===== src/rtl/ram_wr_arbiter.sv =====
// ram_wr_arbiter
//   Round-robin arbiter for the write port (port A) of a 64x8 simple
//   dual-port block RAM, shared by two req/ack write clients. The RAM drive
//   (ena/wea/addra/dina) goes through one register stage.
//
// Optional feature macro: RAM_WR_ARB_STATS_EN
//   defined   -> stat_cnt0/stat_cnt1 count accepted beats (16-bit, saturating)
//   undefined -> stat_cnt0/stat_cnt1 are tied to 0
//
// Ports
//   clk, rst                 clock, asynchronous active-high reset
//   reqN/addrN/dataN/lastN   client N beat request (held until ackN)
//   ackN                     client N beat accepted this cycle (combinational)
//   ram_ena/wea/addr/din     registered RAM port A drive
//   grant_id                 current owner (valid while busy)
//   busy                     a client owns the port
//   stat_cnt0/stat_cnt1      accepted-beat counters
module ram_wr_arbiter #(
  parameter int ADDR_W    = 6,
  parameter int DATA_W    = 8,
  parameter int MAX_BURST = 8
) (
  input  logic              clk,
  input  logic              rst,
  input  logic              req0,
  input  logic [ADDR_W-1:0] addr0,
  input  logic [DATA_W-1:0] data0,
  input  logic              last0,
  output logic              ack0,
  input  logic              req1,
  input  logic [ADDR_W-1:0] addr1,
  input  logic [DATA_W-1:0] data1,
  input  logic              last1,
  output logic              ack1,
  output logic              ram_ena,
  output logic              ram_wea,
  output logic [ADDR_W-1:0] ram_addr,
  output logic [DATA_W-1:0] ram_din,
  output logic              grant_id,
  output logic              busy,
  output logic [15:0]       stat_cnt0,
  output logic [15:0]       stat_cnt1
);

  localparam logic [7:0] MAX_BURST_C = 8'(MAX_BURST);

  typedef enum logic [1:0] {
    IDLE = 2'd0,
    OWN0 = 2'd1,
    OWN1 = 2'd2
  } state_t;

  state_t            state_q, state_d;
  logic              rr_q, rr_d;
  logic [7:0]        burst_cnt_q, burst_cnt_d;
  logic [7:0]        burst_inc;
  logic              grant_id_q, grant_id_d;
  logic              ram_ena_q, ram_ena_d;
  logic [ADDR_W-1:0] ram_addr_q, ram_addr_d;
  logic [DATA_W-1:0] ram_din_q, ram_din_d;
  logic              acc0, acc1;
  logic              release_own;

  // Arbitration FSM: next state, burst counter, rr pointer, acks.
  always_comb begin
    state_d     = state_q;
    rr_d        = rr_q;
    burst_cnt_d = burst_cnt_q;
    grant_id_d  = grant_id_q;
    acc0        = 1'b0;
    acc1        = 1'b0;
    release_own = 1'b0;
    burst_inc   = burst_cnt_q + 8'd1;

    unique case (state_q)
      IDLE: begin
        // On a tie the client that did not own the port last wins.
        if (req0 && req1) begin
          if (rr_q) begin
            state_d    = OWN0;
            grant_id_d = 1'b0;
          end else begin
            state_d    = OWN1;
            grant_id_d = 1'b1;
          end
        end else if (req0) begin
          state_d    = OWN0;
          grant_id_d = 1'b0;
        end else if (req1) begin
          state_d    = OWN1;
          grant_id_d = 1'b1;
        end
      end

      OWN0: begin
        if (req0) begin
          acc0        = 1'b1;
          burst_cnt_d = burst_inc;
          release_own = last0 || (burst_inc == MAX_BURST_C);
        end else begin
          release_own = 1'b1;
        end
        if (release_own) begin
          rr_d        = 1'b0;
          burst_cnt_d = '0;
          // Hand over directly when the other client is waiting.
          if (req1) begin
            state_d    = OWN1;
            grant_id_d = 1'b1;
          end else begin
            state_d = IDLE;
          end
        end
      end

      OWN1: begin
        if (req1) begin
          acc1        = 1'b1;
          burst_cnt_d = burst_inc;
          release_own = last1 || (burst_inc == MAX_BURST_C);
        end else begin
          release_own = 1'b1;
        end
        if (release_own) begin
          rr_d        = 1'b1;
          burst_cnt_d = '0;
          if (req0) begin
            state_d    = OWN0;
            grant_id_d = 1'b0;
          end else begin
            state_d = IDLE;
          end
        end
      end

      default: begin
        state_d     = IDLE;
        burst_cnt_d = '0;
      end
    endcase
  end

  // RAM drive: strobe for one cycle after an accepted beat, address and
  // data hold their last value otherwise.
  always_comb begin
    ram_ena_d  = acc0 || acc1;
    ram_addr_d = ram_addr_q;
    ram_din_d  = ram_din_q;
    if (acc0) begin
      ram_addr_d = addr0;
      ram_din_d  = data0;
    end else if (acc1) begin
      ram_addr_d = addr1;
      ram_din_d  = data1;
    end
  end

  always_ff @(posedge clk or posedge rst) begin
    if (rst) begin
      state_q     <= IDLE;
      rr_q        <= 1'b1;
      burst_cnt_q <= '0;
      grant_id_q  <= 1'b0;
      ram_ena_q   <= 1'b0;
      ram_addr_q  <= '0;
      ram_din_q   <= '0;
    end else begin
      state_q     <= state_d;
      rr_q        <= rr_d;
      burst_cnt_q <= burst_cnt_d;
      grant_id_q  <= grant_id_d;
      ram_ena_q   <= ram_ena_d;
      ram_addr_q  <= ram_addr_d;
      ram_din_q   <= ram_din_d;
    end
  end

  assign ack0     = acc0;
  assign ack1     = acc1;
  assign ram_ena  = ram_ena_q;
  assign ram_wea  = ram_ena_q;
  assign ram_addr = ram_addr_q;
  assign ram_din  = ram_din_q;
  assign grant_id = grant_id_q;
  assign busy     = (state_q != IDLE);

`ifdef RAM_WR_ARB_STATS_EN
  logic [15:0] stat_cnt0_q, stat_cnt0_d;
  logic [15:0] stat_cnt1_q, stat_cnt1_d;

  always_comb begin
    stat_cnt0_d = stat_cnt0_q;
    stat_cnt1_d = stat_cnt1_q;
    if (acc0 && (stat_cnt0_q != '1)) stat_cnt0_d = stat_cnt0_q + 16'd1;
    if (acc1 && (stat_cnt1_q != '1)) stat_cnt1_d = stat_cnt1_q + 16'd1;
  end

  always_ff @(posedge clk or posedge rst) begin
    if (rst) begin
      stat_cnt0_q <= '0;
      stat_cnt1_q <= '0;
    end else begin
      stat_cnt0_q <= stat_cnt0_d;
      stat_cnt1_q <= stat_cnt1_d;
    end
  end

  assign stat_cnt0 = stat_cnt0_q;
  assign stat_cnt1 = stat_cnt1_q;
`else
  assign stat_cnt0 = '0;
  assign stat_cnt1 = '0;
`endif

endmodule


===== config.mk =====
export PLATFORM = asap7
export DESIGN_NAME = ram_wr_arbiter
export DESIGN_NICKNAME = d
export VERILOG_FILES = /design/src/rtl/ram_wr_arbiter.sv
export SDC_FILE = /design/constraint.sdc
export NUM_CORES = 1
export LEC_CHECK = 0
export BUFFER_PORTS_ARGS = -buffer_cell BUFx4_ASAP7_75t_R
export CORE_ASPECT_RATIO = 1.2
export CORE_UTILIZATION = 49
export CORNER = TC
export CTS_CLUSTER_DIAMETER = 20
export DETAILED_ROUTE_END_ITERATION = 8
export GPL_TIMING_DRIVEN = 0
export PLACE_DENSITY_LB_ADDON = 0.05
export SETUP_SLACK_MARGIN = 15.0
export SKIP_LAST_GASP = 1
export SLEW_MARGIN = 20
export SYNTH_ARGS = -nofsm -noshare
export SYNTH_HDL_FRONTEND = slang
export SYNTH_SLANG_ARGS = --single-unit

===== constraint.sdc =====
# times in ps, capacitances in fF
create_clock -name clk -period 260 [get_ports clk]
set_input_delay 39 -clock clk [delete_from_list [all_inputs] [get_ports clk]]
set_output_delay 39 -clock clk [all_outputs]
set_load 5 [all_outputs]

===== asap7_excerpts/config.mk =====
# Excerpt of asap7/config.mk
# The design's config.mk overrides what is set with ?=.
export DONT_USE_CELLS          = *x1p*_ASAP7* *xp*_ASAP7*
export DONT_USE_CELLS          += SDF* ICG*
export IO_PLACER_H             ?= M4
export IO_PLACER_V             ?= M5
export PLACE_DENSITY ?= 0.60
export MIN_ROUTING_LAYER       ?= M2
export MIN_CLK_ROUTING_LAYER   ?= M4
export MAX_ROUTING_LAYER       ?= M7

===== asap7_excerpts/tech.lef =====
# Excerpt of asap7/lef/asap7_tech_1x_201209.lef
LAYER M1
  TYPE ROUTING ;
  DIRECTION VERTICAL ;
  PITCH 0.036 ;
  WIDTH 0.018 ;
END M1
LAYER M2
  TYPE ROUTING ;
  DIRECTION HORIZONTAL ;
  WIDTH 0.018 ;
  PITCH 0.045 0.036 ;
END M2
LAYER M3
  TYPE ROUTING ;
  DIRECTION VERTICAL ;
  PITCH 0.036 ;
  WIDTH 0.018 ;
END M3
LAYER M4
  TYPE ROUTING ;
  DIRECTION HORIZONTAL ;
  PITCH 0.048 ;
  WIDTH 0.024 ;
END M4
LAYER M5
  TYPE ROUTING ;
  DIRECTION VERTICAL ;
  PITCH 0.048 ;
  WIDTH 0.024 ;
END M5
LAYER M6
  TYPE ROUTING ;
  DIRECTION HORIZONTAL ;
  PITCH 0.064 ;
  WIDTH 0.032 ;
END M6
LAYER M7
  TYPE ROUTING ;
  DIRECTION VERTICAL ;
  PITCH 0.064 ;
  WIDTH 0.032 ;
  TYPE ROUTING ;
  DIRECTION VERTICAL ;
END M7
# Excerpt of asap7/lef/asap7sc7p5t_28_R_1x_220121a.lef
SITE asap7sc7p5t
  CLASS CORE ;
  SIZE 0.054 BY 0.270 ;
END asap7sc7p5t

===== asap7_excerpts/setRC.tcl =====
# Excerpt of asap7/setRC.tcl
# kohm/um and fF/um, for estimates until the routed wires are extracted.
set_layer_rc -layer M2 -resistance 4.62311E-02 -capacitance 1.84542E-01
set_layer_rc -layer M3 -resistance 3.63251E-02 -capacitance 1.53955E-01
set_layer_rc -layer M4 -resistance 2.03083E-02 -capacitance 1.89434E-01
set_layer_rc -layer M5 -resistance 1.93005E-02 -capacitance 1.71593E-01
set_layer_rc -layer M6 -resistance 1.18619E-02 -capacitance 1.76146E-01
set_layer_rc -layer M7 -resistance 1.25311E-02 -capacitance 1.47030E-01
set_wire_rc -signal -resistance 3.23151E-02 -capacitance 1.73323E-01
set_wire_rc -clock -resistance 5.13971E-02 -capacitance 1.44549E-01

===== asap7_excerpts/cells.lib =====
/* Excerpt of the cell library that the flow read, with its values unchanged. Cells: for some kinds
   of gate, the type with the most instances after synthesis (run 1). It also covers part of the
   worst setup path after layout (run 1). Delay tables are given for some arcs of that path. Units
   and nominal conditions, the same in each file, are given once. Other cells, attributes and tables
   are omitted. */
/* asap7/lib/NLDM/asap7sc7p5t_INVBUF_RVT_TT_nldm_220122.lib.gz */
library (asap7sc7p5t_INVBUF_RVT_TT_nldm_211120) {
  delay_model : table_lookup;
  capacitive_load_unit (1,ff);
  leakage_power_unit : "1pW";
  time_unit : "1ps";
  voltage_unit : "1V";
  nom_temperature : 25;
  nom_voltage : 0.7;
  operating_conditions (PVT_0P7V_25C) {
    process : 1;
    temperature : 25;
    voltage : 0.7;
  }
  lu_table_template (delay_template_7x7_x1) {
    variable_1 : input_net_transition;
    variable_2 : total_output_net_capacitance;
  }
  cell (BUFx2_ASAP7_75t_R) {
    area : 0.0729;
    leakage_power () {
      value : 136.426;
    }
    pin (Y) {
      direction : output;
      function : "A";
    }
    pin (A) {
      direction : input;
      capacitance : 0.534279;
      rise_capacitance : 0.534279;
      fall_capacitance : 0.53423;
    }
  }
  cell (BUFx3_ASAP7_75t_R) {
    area : 0.08748;
    pin (Y) {
      direction : output;
      function : "A";
      timing () {
        related_pin : "A";
        timing_sense : positive_unate;
        timing_type : combinational;
        cell_fall (delay_template_7x7_x1) {
          index_1 ("5, 10, 20, 40, 80, 160, 320");
          index_2 ("1.44, 2.88, 5.76, 11.52, 23.04, 46.08, 92.16");
          values ( \
            "16.6395, 18.8667, 22.6254, 29.2754, 41.9648, 67.0208, 116.975", \
            "18.3329, 20.5664, 24.3236, 30.9962, 43.6936, 68.7655, 118.733", \
            "22.0225, 24.2364, 27.9728, 34.4761, 47.1618, 72.2073, 122.171", \
            "28.2286, 30.5576, 34.4179, 41.1153, 53.6814, 78.6843, 128.637", \
            "36.802, 39.3076, 43.3931, 50.3196, 63.009, 88.0221, 137.98", \
            "48.5232, 51.374, 55.7983, 62.9923, 75.8811, 100.929, 150.946", \
            "64.3952, 67.6884, 72.6856, 80.5673, 93.6845, 118.575, 168.232" \
          );
        }
      }
    }
    pin (A) {
      direction : input;
      capacitance : 0.62959;
      rise_capacitance : 0.62959;
      fall_capacitance : 0.629566;
    }
  }
  cell (INVx1_ASAP7_75t_R) {
    area : 0.04374;
    leakage_power () {
      value : 51.1588;
    }
    pin (Y) {
      direction : output;
      function : "!A";
    }
    pin (A) {
      direction : input;
      capacitance : 0.619928;
      rise_capacitance : 0.619928;
      fall_capacitance : 0.619647;
    }
  }
}
/* asap7/lib/NLDM/asap7sc7p5t_SEQ_RVT_TT_nldm_220123.lib */
library (asap7sc7p5t_SEQ_RVT_TT_nldm_220123) {
  cell (DFFASRHQNx1_ASAP7_75t_R) {
    area : 0.37908;
    leakage_power () {
      value : 288.555;
    }
    pin (QN) {
      direction : output;
      function : "IQN";
    }
    pin (CLK) {
      direction : input;
      capacitance : 0.462899;
      rise_capacitance : 0.462899;
      fall_capacitance : 0.461096;
    }
    pin (D) {
      direction : input;
      capacitance : 0.561679;
      rise_capacitance : 0.561679;
      fall_capacitance : 0.558755;
    }
    pin (RESETN) {
      direction : input;
      capacitance : 0.73979;
      rise_capacitance : 0.73979;
      fall_capacitance : 0.737324;
    }
    pin (SETN) {
      direction : input;
      capacitance : 1.07945;
      rise_capacitance : 1.07724;
      fall_capacitance : 1.07945;
    }
    ff (IQN,IQNN) {
      clear : "!SETN";
      clocked_on : "CLK";
      next_state : "!D";
      preset : "!RESETN";
    }
  }
}
/* asap7/lib/NLDM/asap7sc7p5t_SIMPLE_RVT_TT_nldm_211120.lib.gz */
library (asap7sc7p5t_SIMPLE_RVT_TT_nldm_211120) {
  lu_table_template (delay_template_7x7_x1) {
    variable_1 : input_net_transition;
    variable_2 : total_output_net_capacitance;
  }
  cell (AND3x1_ASAP7_75t_R) {
    area : 0.08748;
    pin (Y) {
      direction : output;
      function : "(A * B * C)";
      timing () {
        related_pin : "C";
        timing_sense : positive_unate;
        timing_type : combinational;
        cell_rise (delay_template_7x7_x1) {
          index_1 ("5, 10, 20, 40, 80, 160, 320");
          index_2 ("0.72, 1.44, 2.88, 5.76, 11.52, 23.04, 46.08");
          values ( \
            "23.3016, 27.0503, 33.5195, 45.324, 68.1895, 113.614, 204.341", \
            "24.2844, 28.0267, 34.4878, 46.3021, 69.1707, 114.61, 205.326", \
            "26.0358, 29.7683, 36.2138, 48.0218, 70.8849, 116.319, 207.043", \
            "28.9377, 32.7618, 39.3041, 51.1692, 74.0579, 119.489, 210.214", \
            "33.3822, 37.2865, 43.9505, 56.0574, 79.0223, 124.483, 215.224", \
            "39.6781, 43.7865, 50.6245, 62.7533, 85.8418, 131.498, 222.377", \
            "48.1156, 52.6303, 59.9047, 72.4038, 95.6326, 141.312, 232.267" \
          );
        }
      }
    }
    pin (A) {
      direction : input;
      capacitance : 0.589755;
      rise_capacitance : 0.589102;
      fall_capacitance : 0.589755;
    }
    pin (B) {
      direction : input;
      capacitance : 0.553015;
      rise_capacitance : 0.553015;
      fall_capacitance : 0.541101;
    }
    pin (C) {
      direction : input;
      capacitance : 0.55229;
      rise_capacitance : 0.55229;
      fall_capacitance : 0.539277;
    }
  }
}

Use of the excerpt's cells after synthesis (run 1)

Cells by type:

| library cell     | count | area (um2) |
|---|---|---|
| BUFx2            | 40    | 2.916 |
| INVx1            | 30    | 1.312 |
| DFFASRHQNx1      | 27    | 10.235 |
| AND3x1           | 6     | 0.525 |
| other types (28) | 95    | 10.264 |
| total            | 198   | 25.253 |

Slew, load and delay along the final worst setup path (run 1)

Extracted parasitics: loads include the wires, and delays are computed at the effective capacitance, not at the whole load.

Path kind: register to register
Launch clock arrival: 50.9 ps

Arcs:

| library cell | timing arc | edge in and out | wire delay to the input (ps) | slew at the input (ps) | fanout | load capacitance (fF) | arc delay (ps) |
|---|---|---|---|---|---|---|---|
| DFFASRHQNx1  | CLK -> QN  | rise -> rise    | 0.0                          | 43.8                   | 3      | 2.57                  | 74.5 |
| INVx2        | A -> Y     | rise -> fall    | 0.2                          | 36.9                   | 3      | 2.47                  | 15.2 |
| BUFx3        | A -> Y     | fall -> fall    | 0.1                          | 17.3                   | 2      | 1.56                  | 21.1 |
| OR4x2        | C -> Y     | fall -> fall    | 0.2                          | 8.4                    | 2      | 2.14                  | 47.7 |
| AOI22x1      | A1 -> Y    | fall -> rise    | 0.3                          | 19.9                   | 4      | 3.55                  | 27.7 |
| BUFx3        | A -> Y     | rise -> rise    | 0.3                          | 41.8                   | 3      | 2.07                  | 27.0 |
| AND3x1       | C -> Y     | rise -> rise    | 0.1                          | 11.6                   | 1      | 0.69                  | 24.4 |
| AO21x1       | B -> Y     | rise -> rise    | 0.1                          | 12.6                   | 1      | 0.79                  | 16.6 |

Arrival: 306.5 ps
Data required time: 297.6 ps
Setup slack: -9.0 ps

==> results.py, run 1 <==
metrics = {
    "floorplan": {
        "io_pins": 86,
        "die-height_um": 9.86,
        "core_um2": 49.0,
        "dieArea_um2": 84.4,
        "floorplan.initialDensity": 0.515,
        "rows": 28,
        "die_x_um": 8.55,
    },
    "cts": {
        "insertion_delay_ps": 52,
        "holdBufCountCts": 0,
        "cts.sinks": 27,
        "clk_pin_slew_ps": 46,
        "root_buffer": "BUFx2",
        "cts_tree": "done",
        "cts_max_level": 1,
        "cts_buffer_depth": 2,
        "cts-buffers-inserted": 3,
    },
    "sta": {
        "setup_tns_ps": -43.9,
        "slew_headroom": 0.293,
        "slew_violations": 0,
        "fin_skew_ps": 5.73,
        "finalSetupViolations": 10,
        "worst_pin_slew_ps": 226,
        "fin_ws_ps": -8.95,
        "hold_viol": 0,
        "max_freq_mhz": 3720,
        "fin_crit_sh": 1.03,
        "grt_setup_unrepaired": "yes",
        "min_period_ps": 269,
    },
    "yosys": {
        "synth_cell_types": 32,
        "ys_ff_latch": 27,
        "synth-seq-area-share": 0.405,
        "yosys-top-cells-area": "DFFASRHQNx1, BUFx2, AO221x1",
        "yosysMostFrequentCell": "BUFx2",
        "synth_flop_cell": "DFFASRHQNx1",
        "synth_area_um2": 25.3,
        "async_flop_share": 1.00,
        "netlist_top_cells_count": "BUFx2, INVx1, DFFASRHQNx1",
        "synth_top_area_share": 0.405,
        "synth_cells": 198,
        "yosysTopAreaCell": "DFFASRHQNx1",
        "avgSynthCellArea_um2": 0.128,
        "ys_warn_count": 1,
    },
    "finish": {
        "instances_no_fill": 387,
        "seqCellArea_um2": 10.2,
        "area_delta_synth_final_pct": 48.0,
        "multi_input_area_um2": 10.5,
        "nFillCells": 286,
        "drive_gt1_frac": 0.471,
        "diodes": 0,
        "final_util": 0.763,
        "fin_nets": 366,
    },
    "grt": {
        "grt_util_all_layers": 0.0849,
        "grt_pass1_wl_um": 931,
        "overflow": 0,
        "grt_max_degree": 28,
        "grt_pass1_vias": 2068,
    },
    "power": {
        "p_per_area_mw_per_mm2": 20600,
        "cellLeakagePower_nw": 30.7,
        "power_w": 0.000769,
        "peakVddDrop_mv": 4.46,
    },
    "placed_design": {
        "dp_hpwl_um": 444,
        "globalplace.congestion": 0.497,
        "post-place-ws_ps": 1.21,
        "dp_cells": 364,
        "numPortBuffers": 53,
    },
    "critical_path": {
        "crit_family": "flip-flops",
        "critPathSlowestCell": "DFFASRHQNx1",
        "crit_top_cell": "BUFx3",
        "critical_path.cell_chain": "INVx2 -> BUFx3 -> OR4x2 -> AOI22x1 -> BUFx3 -> AND3x1 -> AO21x1",
        "max_stage_delay_ps": 74,
        "cp.required_ps": 298,
        "startpoint_type": "flop",
        "cp_max_fo": 4,
        "crit_path_end_kind": "flop",
        "crit_type": "flop to flop",
        "critPathArrivalTime_ps": 307,
        "path_buf_inv": 3,
    },
    "detailed_routing": {
        "totalWireLength_um": 584,
        "drt_first_pass_iters": 4,
        "vias": 2210,
        "viasPerCell": 5.71,
        "avgRoutedWirePerCell_um": 1.51,
        "ant_nets": 0,
        "drc": 0,
        "drt_iter0_markers": 46,
    },
    "status": {
        "failed_checks": "setup timing",
        "status": "finished with violations",
    },
    "min_path": {
        "hold_class": "input pin to flop",
    },
    "run": {
        "cap_viol_max_count": 0,
    },
}
[routing by layer]
metal / wire length [µm] / track usage / part of all wire / vias to the layer above
M7: 0 / 0 / 0 / -
M6: 0 / 0 / 0 / 0
M5: 42 / 0.0438 / 0.072 / 0
M4: 47 / 0.0166 / 0.080 / 59
M3: 298 / 0.180 / 0.51 / 183
M2: 196 / 0.173 / 0.34 / 1121
M1: - / - / - / 847
[per-stage QoR]
step	instance area, µm²	hold WS [ps]
2_1_floorplan	27.8	49.7
3_3_place_gp	34.8	73.7
3_5_place_dp	34.8	73.8
4_1_cts	36.6	6.48
5_1_grt	37.4	4.83
6_report	37.4	7.54
[report_power, final]
part	switching [W]	internal, W	total [W]
combinational	0.000238	0.000257	0.000495
clock	0.0000366	0.0000281	0.0000648
sequential	0.0000342	0.000175	0.000210
total	0.000309	0.000460	0.000769
[worst register-to-register path, stage delays in order (launching register included)]
cell         delay (ps)
DFFASRHQNx1          74
INVx2                15
BUFx3                21
OR4x2                48
AOI22x1              28
BUFx3                27
AND3x1               25
AO21x1               17
[flip-flops by register name (all words and copies together), names as in the netlist]
signal       flops
burst_cnt_q      8
ram_din          8
ram_addr         6
state_q          2
grant_id         1
ram_ena          1
rr_q             1
[cell type report]
cell class                 count  area share
multi-input combinational     96       0.280
sequential                    27       0.274
timing repair buffer          72       0.192
buffer                        42      0.0905
tie                           59      0.0691
tap                           56      0.0437
inverter                      31      0.0390
clock buffer                   4      0.0113
[cell families after synthesis]
family	Yosys count	synth area share
xor+xnor	1	0.00635
flops	27	0.405
buf+inv	73	0.183
compound gates	55	0.256
other cells	2	0.00346
simple gates	40	0.146
[cells in the final DEF (no fill, tap or decap), types with 2 or more instances in the layout]
cell type and instances:
OR4x1 2, INVx1 27, AND3x1 4, AO21x2 4
TIEHIx1 27, OR2x2 2, AO221x1 14, NOR2x1 15
AND3x2 2, DFFASRHQNx1 27, OA21x2 17, BUFx3 19
BUFx4 50, TIELOx1 32, AO32x1 2, AND4x1 3
INVx2 3, AND2x4 2, BUFx6f 6, AND5x1 2
NAND2x1 2, AO21x1 10, BUFx4f 2, BUFx2 40
OR3x1 2
[worst paths after layout]
path / end / depth (start not counted) / slack, ps / startpoint
setup / recovery: burst_cnt_q[1]$_DFFE_PP0P_ / 7 / -9 / state_q[1]$_DFFE_PP0P_
hold / removal: ram_din[5]$_DFFE_PP0P_ / 2 / 8 / data0[5]
max in group asynchronous: rr_q$_DFFE_PP1P_ / 2 / 127 / rst
hold reg to reg: rr_q$_DFFE_PP1P_ / 1 / 77 / rr_q$_DFFE_PP1P_
min in group asynchronous: burst_cnt_q[5]$_DFFE_PP0P_ / 2 / 46 / rst
setup reg to reg: burst_cnt_q[1]$_DFFE_PP0P_ / 7 / -9 / state_q[1]$_DFFE_PP0P_
[what timing repair did]
action | CTS | global route
setup buffers | 11 | 7
cloned | 1 | 0
resized for setup | 12 | 7
endpoints found under the setup margin | 20 | 23
pin swaps | 3 | 2
Power figures use the tool's default switching activity.
==> run 2, diff against run 1 <==
Settings changed: CORE_ASPECT_RATIO 1.2 to unset.
==> results.py, run 2 (synthesized netlist as in run 1, its figures left out) <==
metrics = {
    "placed_design": {
        "globalplace.congestion": 0.506,
        "placed_area_um2": 34.7,
        "post-place-ws_ps": 1.16,
        "dp_hpwl_um": 434,
        "numPortBuffers": 53,
    },
    "grt": {
        "overflow": 0,
        "grt_pass1_wl_um": 935,
        "grt_util_all_layers": 0.0850,
        "grt_pass1_vias": 2083,
        "grt_max_degree": 28,
    },
    "sta": {
        "fin_skew_ps": 4.75,
        "min_period_ps": 270,
        "worst_pin_slew_ps": 93.4,
        "finalSetupViolations": 9,
        "max_freq_mhz": 3700,
        "slew_violations": 0,
        "setup_tns_ps": -61.1,
        "holdWs_ps": 4.75,
        "hold_viol": 0,
        "grt_setup_unrepaired": "yes",
        "fin_crit_sh": 1.04,
        "slew_headroom": 0.708,
        "fin_ws_ps": -10.3,
    },
    "critical_path": {
        "cp_max_fo": 5,
        "r2r_start": "state_q[1]$_DFFE_PP0P_",
        "crit_type": "flop to flop",
        "critical_path.cell_chain": "INVx2 -> BUFx3 -> OR4x2 -> AOI22x1 -> BUFx6f -> AND3x1 -> AO21x2",
        "startpoint_type": "flop",
        "r2r_slack_ps": -10,
        "r2r_cells": 7,
        "r2r-end": "burst_cnt_q[5]$_DFFE_PP0P_",
        "crit_path_start": "state_q[1]$_DFFE_PP0P_",
        "max_stage_delay_ps": 78,
        "crit_path_end_kind": "flop",
        "critPathSlowestCell": "DFFASRHQNx1",
        "critPathArrivalTime_ps": 313,
        "cp.required_ps": 302,
    },
    "detailed_routing": {
        "drc": 0,
        "drt_first_pass_iters": 4,
        "totalWireLength_um": 579,
        "drt_iter0_markers": 44,
        "avgRoutedWirePerCell_um": 1.52,
        "viasPerCell": 5.73,
        "vias": 2189,
        "ant_nets": 0,
    },
    "status": {
        "status": "finished with violations",
        "failed_checks": "setup timing",
    },
    "floorplan": {
        "core_um2": 50.0,
        "rows": 26,
        "dieArea_um2": 84.2,
        "io_pins": 86,
        "die-height_um": 9.18,
        "die_x_um": 9.18,
        "floorplan.initialDensity": 0.505,
    },
    "cts": {
        "cts_max_level": 1,
        "root_buffer": "BUFx2",
        "clk_pin_slew_ps": 46,
        "cts-buffers-inserted": 3,
        "cts.sinks": 27,
        "cts_tree": "done",
        "holdBufCountCts": 0,
        "cts_buffer_depth": 2,
        "insertion_delay_ps": 52,
    },
    "power": {
        "peakVddDrop_mv": 4.59,
        "cellLeakagePower_nw": 30.6,
        "p_per_area_mw_per_mm2": 20400,
    },
    "finish": {
        "fin_nets": 365,
        "drive_gt1_frac": 0.470,
        "final_common_cell": "BUFx4",
        "layout_common_cells": "BUFx4, BUFx2, TIELOx1",
        "final_util": 0.745,
        "area_delta_synth_final_pct": 47.7,
        "diodes": 0,
        "fin_area_um2": 37.3,
    },
    "min_path": {
        "hold_class": "input pin to async pin",
    },
    "run": {
        "cap_viol_max_count": 0,
    },
}
==> run 2: what timing repair did <==
item | CTS | global route
pin swaps | 3 | 6
cloned | 1 | 0
resized for setup | 20 | 6
endpoints found under the setup margin | 24 | 28
setup buffers | 13 | 3
==> run 2: worst max-delay path by stage <==
stage / end / slack, ps / depth (start not counted)
3_3_place_gp: burst_cnt_q[5]$_DFFE_PP0P_ / 3 / 7
6_report: burst_cnt_q[5]$_DFFE_PP0P_ / -10 / 7
2_1_floorplan: burst_cnt_q[5]$_DFFE_PP0P_ / 16 / 7
5_1_grt: burst_cnt_q[5]$_DFFE_PP0P_ / -17 / 7
4_1_cts: burst_cnt_q[5]$_DFFE_PP0P_ / -14 / 7
3_5_place_dp: burst_cnt_q[5]$_DFFE_PP0P_ / 1 / 6
==> run 2: critical path, delay by kind of cell, from the launching register on <==
kind	cells	cell delay, ps
buf+inv	3	67
flops	1	78
compound gates	2	47
simple gates	2	67
==> run 2: stage by stage <==
| stage | std cells | power (W) |
|---|---|---|
| 6_report | 382 | 0.000761 |
| 4_1_cts | 378 | 0.000753 |
| 3_5_place_dp | 360 | 0.000656 |
| 2_1_floorplan | 255 | 0.000542 |
| 3_3_place_gp | 360 | 0.000653 |
| 5_1_grt | 382 | 0.000788 |
==> run 2: cell type report <==
class                   instances  area [µm²]
fillers                       280        12.7
repair buffers                 72        7.42
well taps                      52        1.52
multi-input cells              96        10.5
inverters                      31        1.47
clock buffers                   4       0.292
tie cells                      59        2.58
flip-flops and latches         27        10.2
plain buffers                  41        3.31
==> run 2: power by group <==
group          internal (W)  switching, W  total [W]
Clock             0.0000158     0.0000371  0.0000529
Sequential         0.000175     0.0000359   0.000211
Combinational      0.000260      0.000237   0.000497
Total              0.000451      0.000310   0.000761
==> run 2: routing by layer <==
layer | share of wire | track usage | wire length, µm
M7 | 0 | 0 | 0
M6 | 0 | 0 | 0
M5 | 0.095 | 0.0521 | 55
M4 | 0.13 | 0.0311 | 78
M3 | 0.44 | 0.149 | 253
M2 | 0.33 | 0.188 | 191
==> run 3, diff against run 2 <==
Settings changed: CELL_PAD_IN_SITES_DETAIL_PLACEMENT set to 1, CELL_PAD_IN_SITES_GLOBAL_PLACEMENT set to 1, CORE_UTILIZATION 49 to 37.
==> results.py, run 3 (synthesized netlist as in run 1, its figures left out) <==
metrics = {
    "critical_path": {
        "crit_path_start": "state_q[1]$_DFFE_PP0P_",
        "crit_path_end_kind": "flop",
        "r2r_slack_ps": -11,
        "cp.required_ps": 298,
        "r2r_start": "state_q[1]$_DFFE_PP0P_",
        "startpoint_type": "flop",
        "r2r-end": "burst_cnt_q[1]$_DFFE_PP0P_",
        "cp_max_fo": 4,
        "crit_type": "flop to flop",
        "cp-endpoint": "burst_cnt_q[1]$_DFFE_PP0P_",
        "critPathArrivalTime_ps": 309,
        "r2r_cells": 7,
    },
    "grt": {
        "overflow": 0,
        "grt_pass1_wl_um": 1020,
        "grt_max_degree": 28,
        "grt_util_all_layers": 0.0739,
        "grt_pass1_vias": 2128,
    },
    "min_path": {
        "hold_class": "input pin to async pin",
    },
    "power": {
        "p_per_area_mw_per_mm2": 20400,
        "combPwrFrac": 0.667,
        "pwr-share-seq": 0.265,
        "peakVddDrop_mv": 3.89,
        "p_switching_w": 0.000319,
        "p_int_w": 0.000472,
        "sw_frac_of_total": 0.404,
        "pwr-share-clk": 0.068,
        "cellLeakagePower_nw": 32.9,
        "power_w": 0.000791,
    },
    "sta": {
        "worst_pin_slew_ps": 95.1,
        "slew_violations": 0,
        "min_period_ps": 271,
        "setup_tns_ps": -52.1,
        "hold_viol": 0,
        "finalSetupViolations": 8,
        "slew_headroom": 0.703,
        "fin_skew_ps": 4.90,
        "fin_ws_ps": -11.3,
        "max_freq_mhz": 3690,
        "grt_setup_unrepaired": "yes",
        "holdWs_ps": 2.97,
        "fin_crit_sh": 1.04,
    },
    "cts": {
        "root_buffer": "BUFx2",
        "cts.sinks": 27,
        "insertion_delay_ps": 52,
        "cts_tree": "done",
        "cts-buffers-inserted": 3,
        "cts_buffer_depth": 2,
        "cts_max_level": 1,
        "clk_pin_slew_ps": 47,
    },
    "finish": {
        "layout_common_cells": "BUFx4, BUFx2, TIELOx1",
        "nFillCells": 530,
        "drive_gt1_frac": 0.490,
        "diodes": 0,
        "area_delta_synth_final_pct": 53.4,
        "seqCellArea_um2": 10.2,
        "instances_no_fill": 401,
        "multi_input_area_um2": 10.6,
        "final_common_cell": "BUFx4",
        "fin_nets": 376,
    },
    "status": {
        "status": "finished with violations",
        "failed_checks": "setup timing",
    },
    "floorplan": {
        "core_um2": 66.5,
        "io_pins": 86,
        "rows": 30,
        "die_x_um": 10.3,
        "dieArea_um2": 105,
        "die-height_um": 10.3,
        "floorplan.initialDensity": 0.380,
    },
    "placed_design": {
        "post-place-ws_ps": -2.37,
        "dp_cells": 368,
        "globalplace.congestion": 0.522,
        "numPortBuffers": 53,
        "dp_hpwl_um": 467,
    },
    "detailed_routing": {
        "vias": 2274,
        "drt_iter0_markers": 52,
        "viasPerCell": 5.67,
        "avgRoutedWirePerCell_um": 1.67,
        "ant_nets": 0,
        "drc": 0,
        "totalWireLength_um": 668,
        "drt_first_pass_iters": 4,
    },
    "run": {
        "cap_viol_max_count": 0,
    },
}
[run 3: power by group through the flow]
stage / combinational [W] / clock [W] / sequential (W)
4_1_cts: 0.000486 / 0.0000537 / 0.000212
3_5_place_dp: 0.000442 / 0 / 0.000217
5_1_grt: 0.000549 / 0.0000570 / 0.000212
2_1_floorplan: 0.000330 / 0 / 0.000212
6_report: 0.000528 / 0.0000539 / 0.000210
3_3_place_gp: 0.000440 / 0 / 0.000215
[run 3: per-layer routing]
metal	up-vias	wire length, µm	global-route usage
M6	0	0	0
M4	56	55	0.0202
M5	2	46	0.0339
M1	867	-	-
M2	1193	257	0.166
M7	-	0	0
M3	156	308	0.143
[run 3: layout make-up]
type	count	area share
Buffer	42	0.0892
Tap cell	60	0.0452
Multi-Input combinational cell	96	0.273
Inverter	31	0.0376
Clock buffer	4	0.00753
Sequential cell	27	0.264
Timing Repair Buffer	82	0.216
Tie cell	59	0.0666
[run 3: worst min-delay path by stage]
stage                   from                      end  cells after the start
floorplan           addr0[0]  ram_addr[0]$_DFFE_PP0P_                      1
global placement    addr0[2]  ram_addr[2]$_DFFE_PP0P_                      2
detailed placement  data0[0]   ram_din[0]$_DFFE_PP0P_                      2
CTS                 addr0[1]  ram_addr[1]$_DFFE_PP0P_                      2
global route             rst  ram_addr[2]$_DFFE_PP0P_                      2
finish                   rst  ram_addr[1]$_DFFE_PP0P_                      2
[run 3: critical path: stages, from the launching register on]
cell         delay, ps
DFFASRHQNx1         72
INVx2               16
BUFx3               22
OR4x2               47
AOI22x1             28
BUFx3               28
AND3x1              25
AO21x1              18
[run 3: per-stage QoR]
step                      area, µm²   util
after floorplan                27.8      -
after global placement         34.9  0.525
final                          38.7  0.583
after CTS                      36.9  0.555
after global routing           38.7  0.583
after detailed placement       34.9  0.525
[run 3: what timing repair did]
| item | in CTS | in global routing |
|---|---|---|
| setup buffers | 12 | 13 |
| resized for setup | 17 | 11 |
| endpoints found under the setup margin | 27 | 28 |
| pin swaps | 5 | 10 |
| hold buffers | 0 | 0 |
| gates cloned | 2 | 0 |
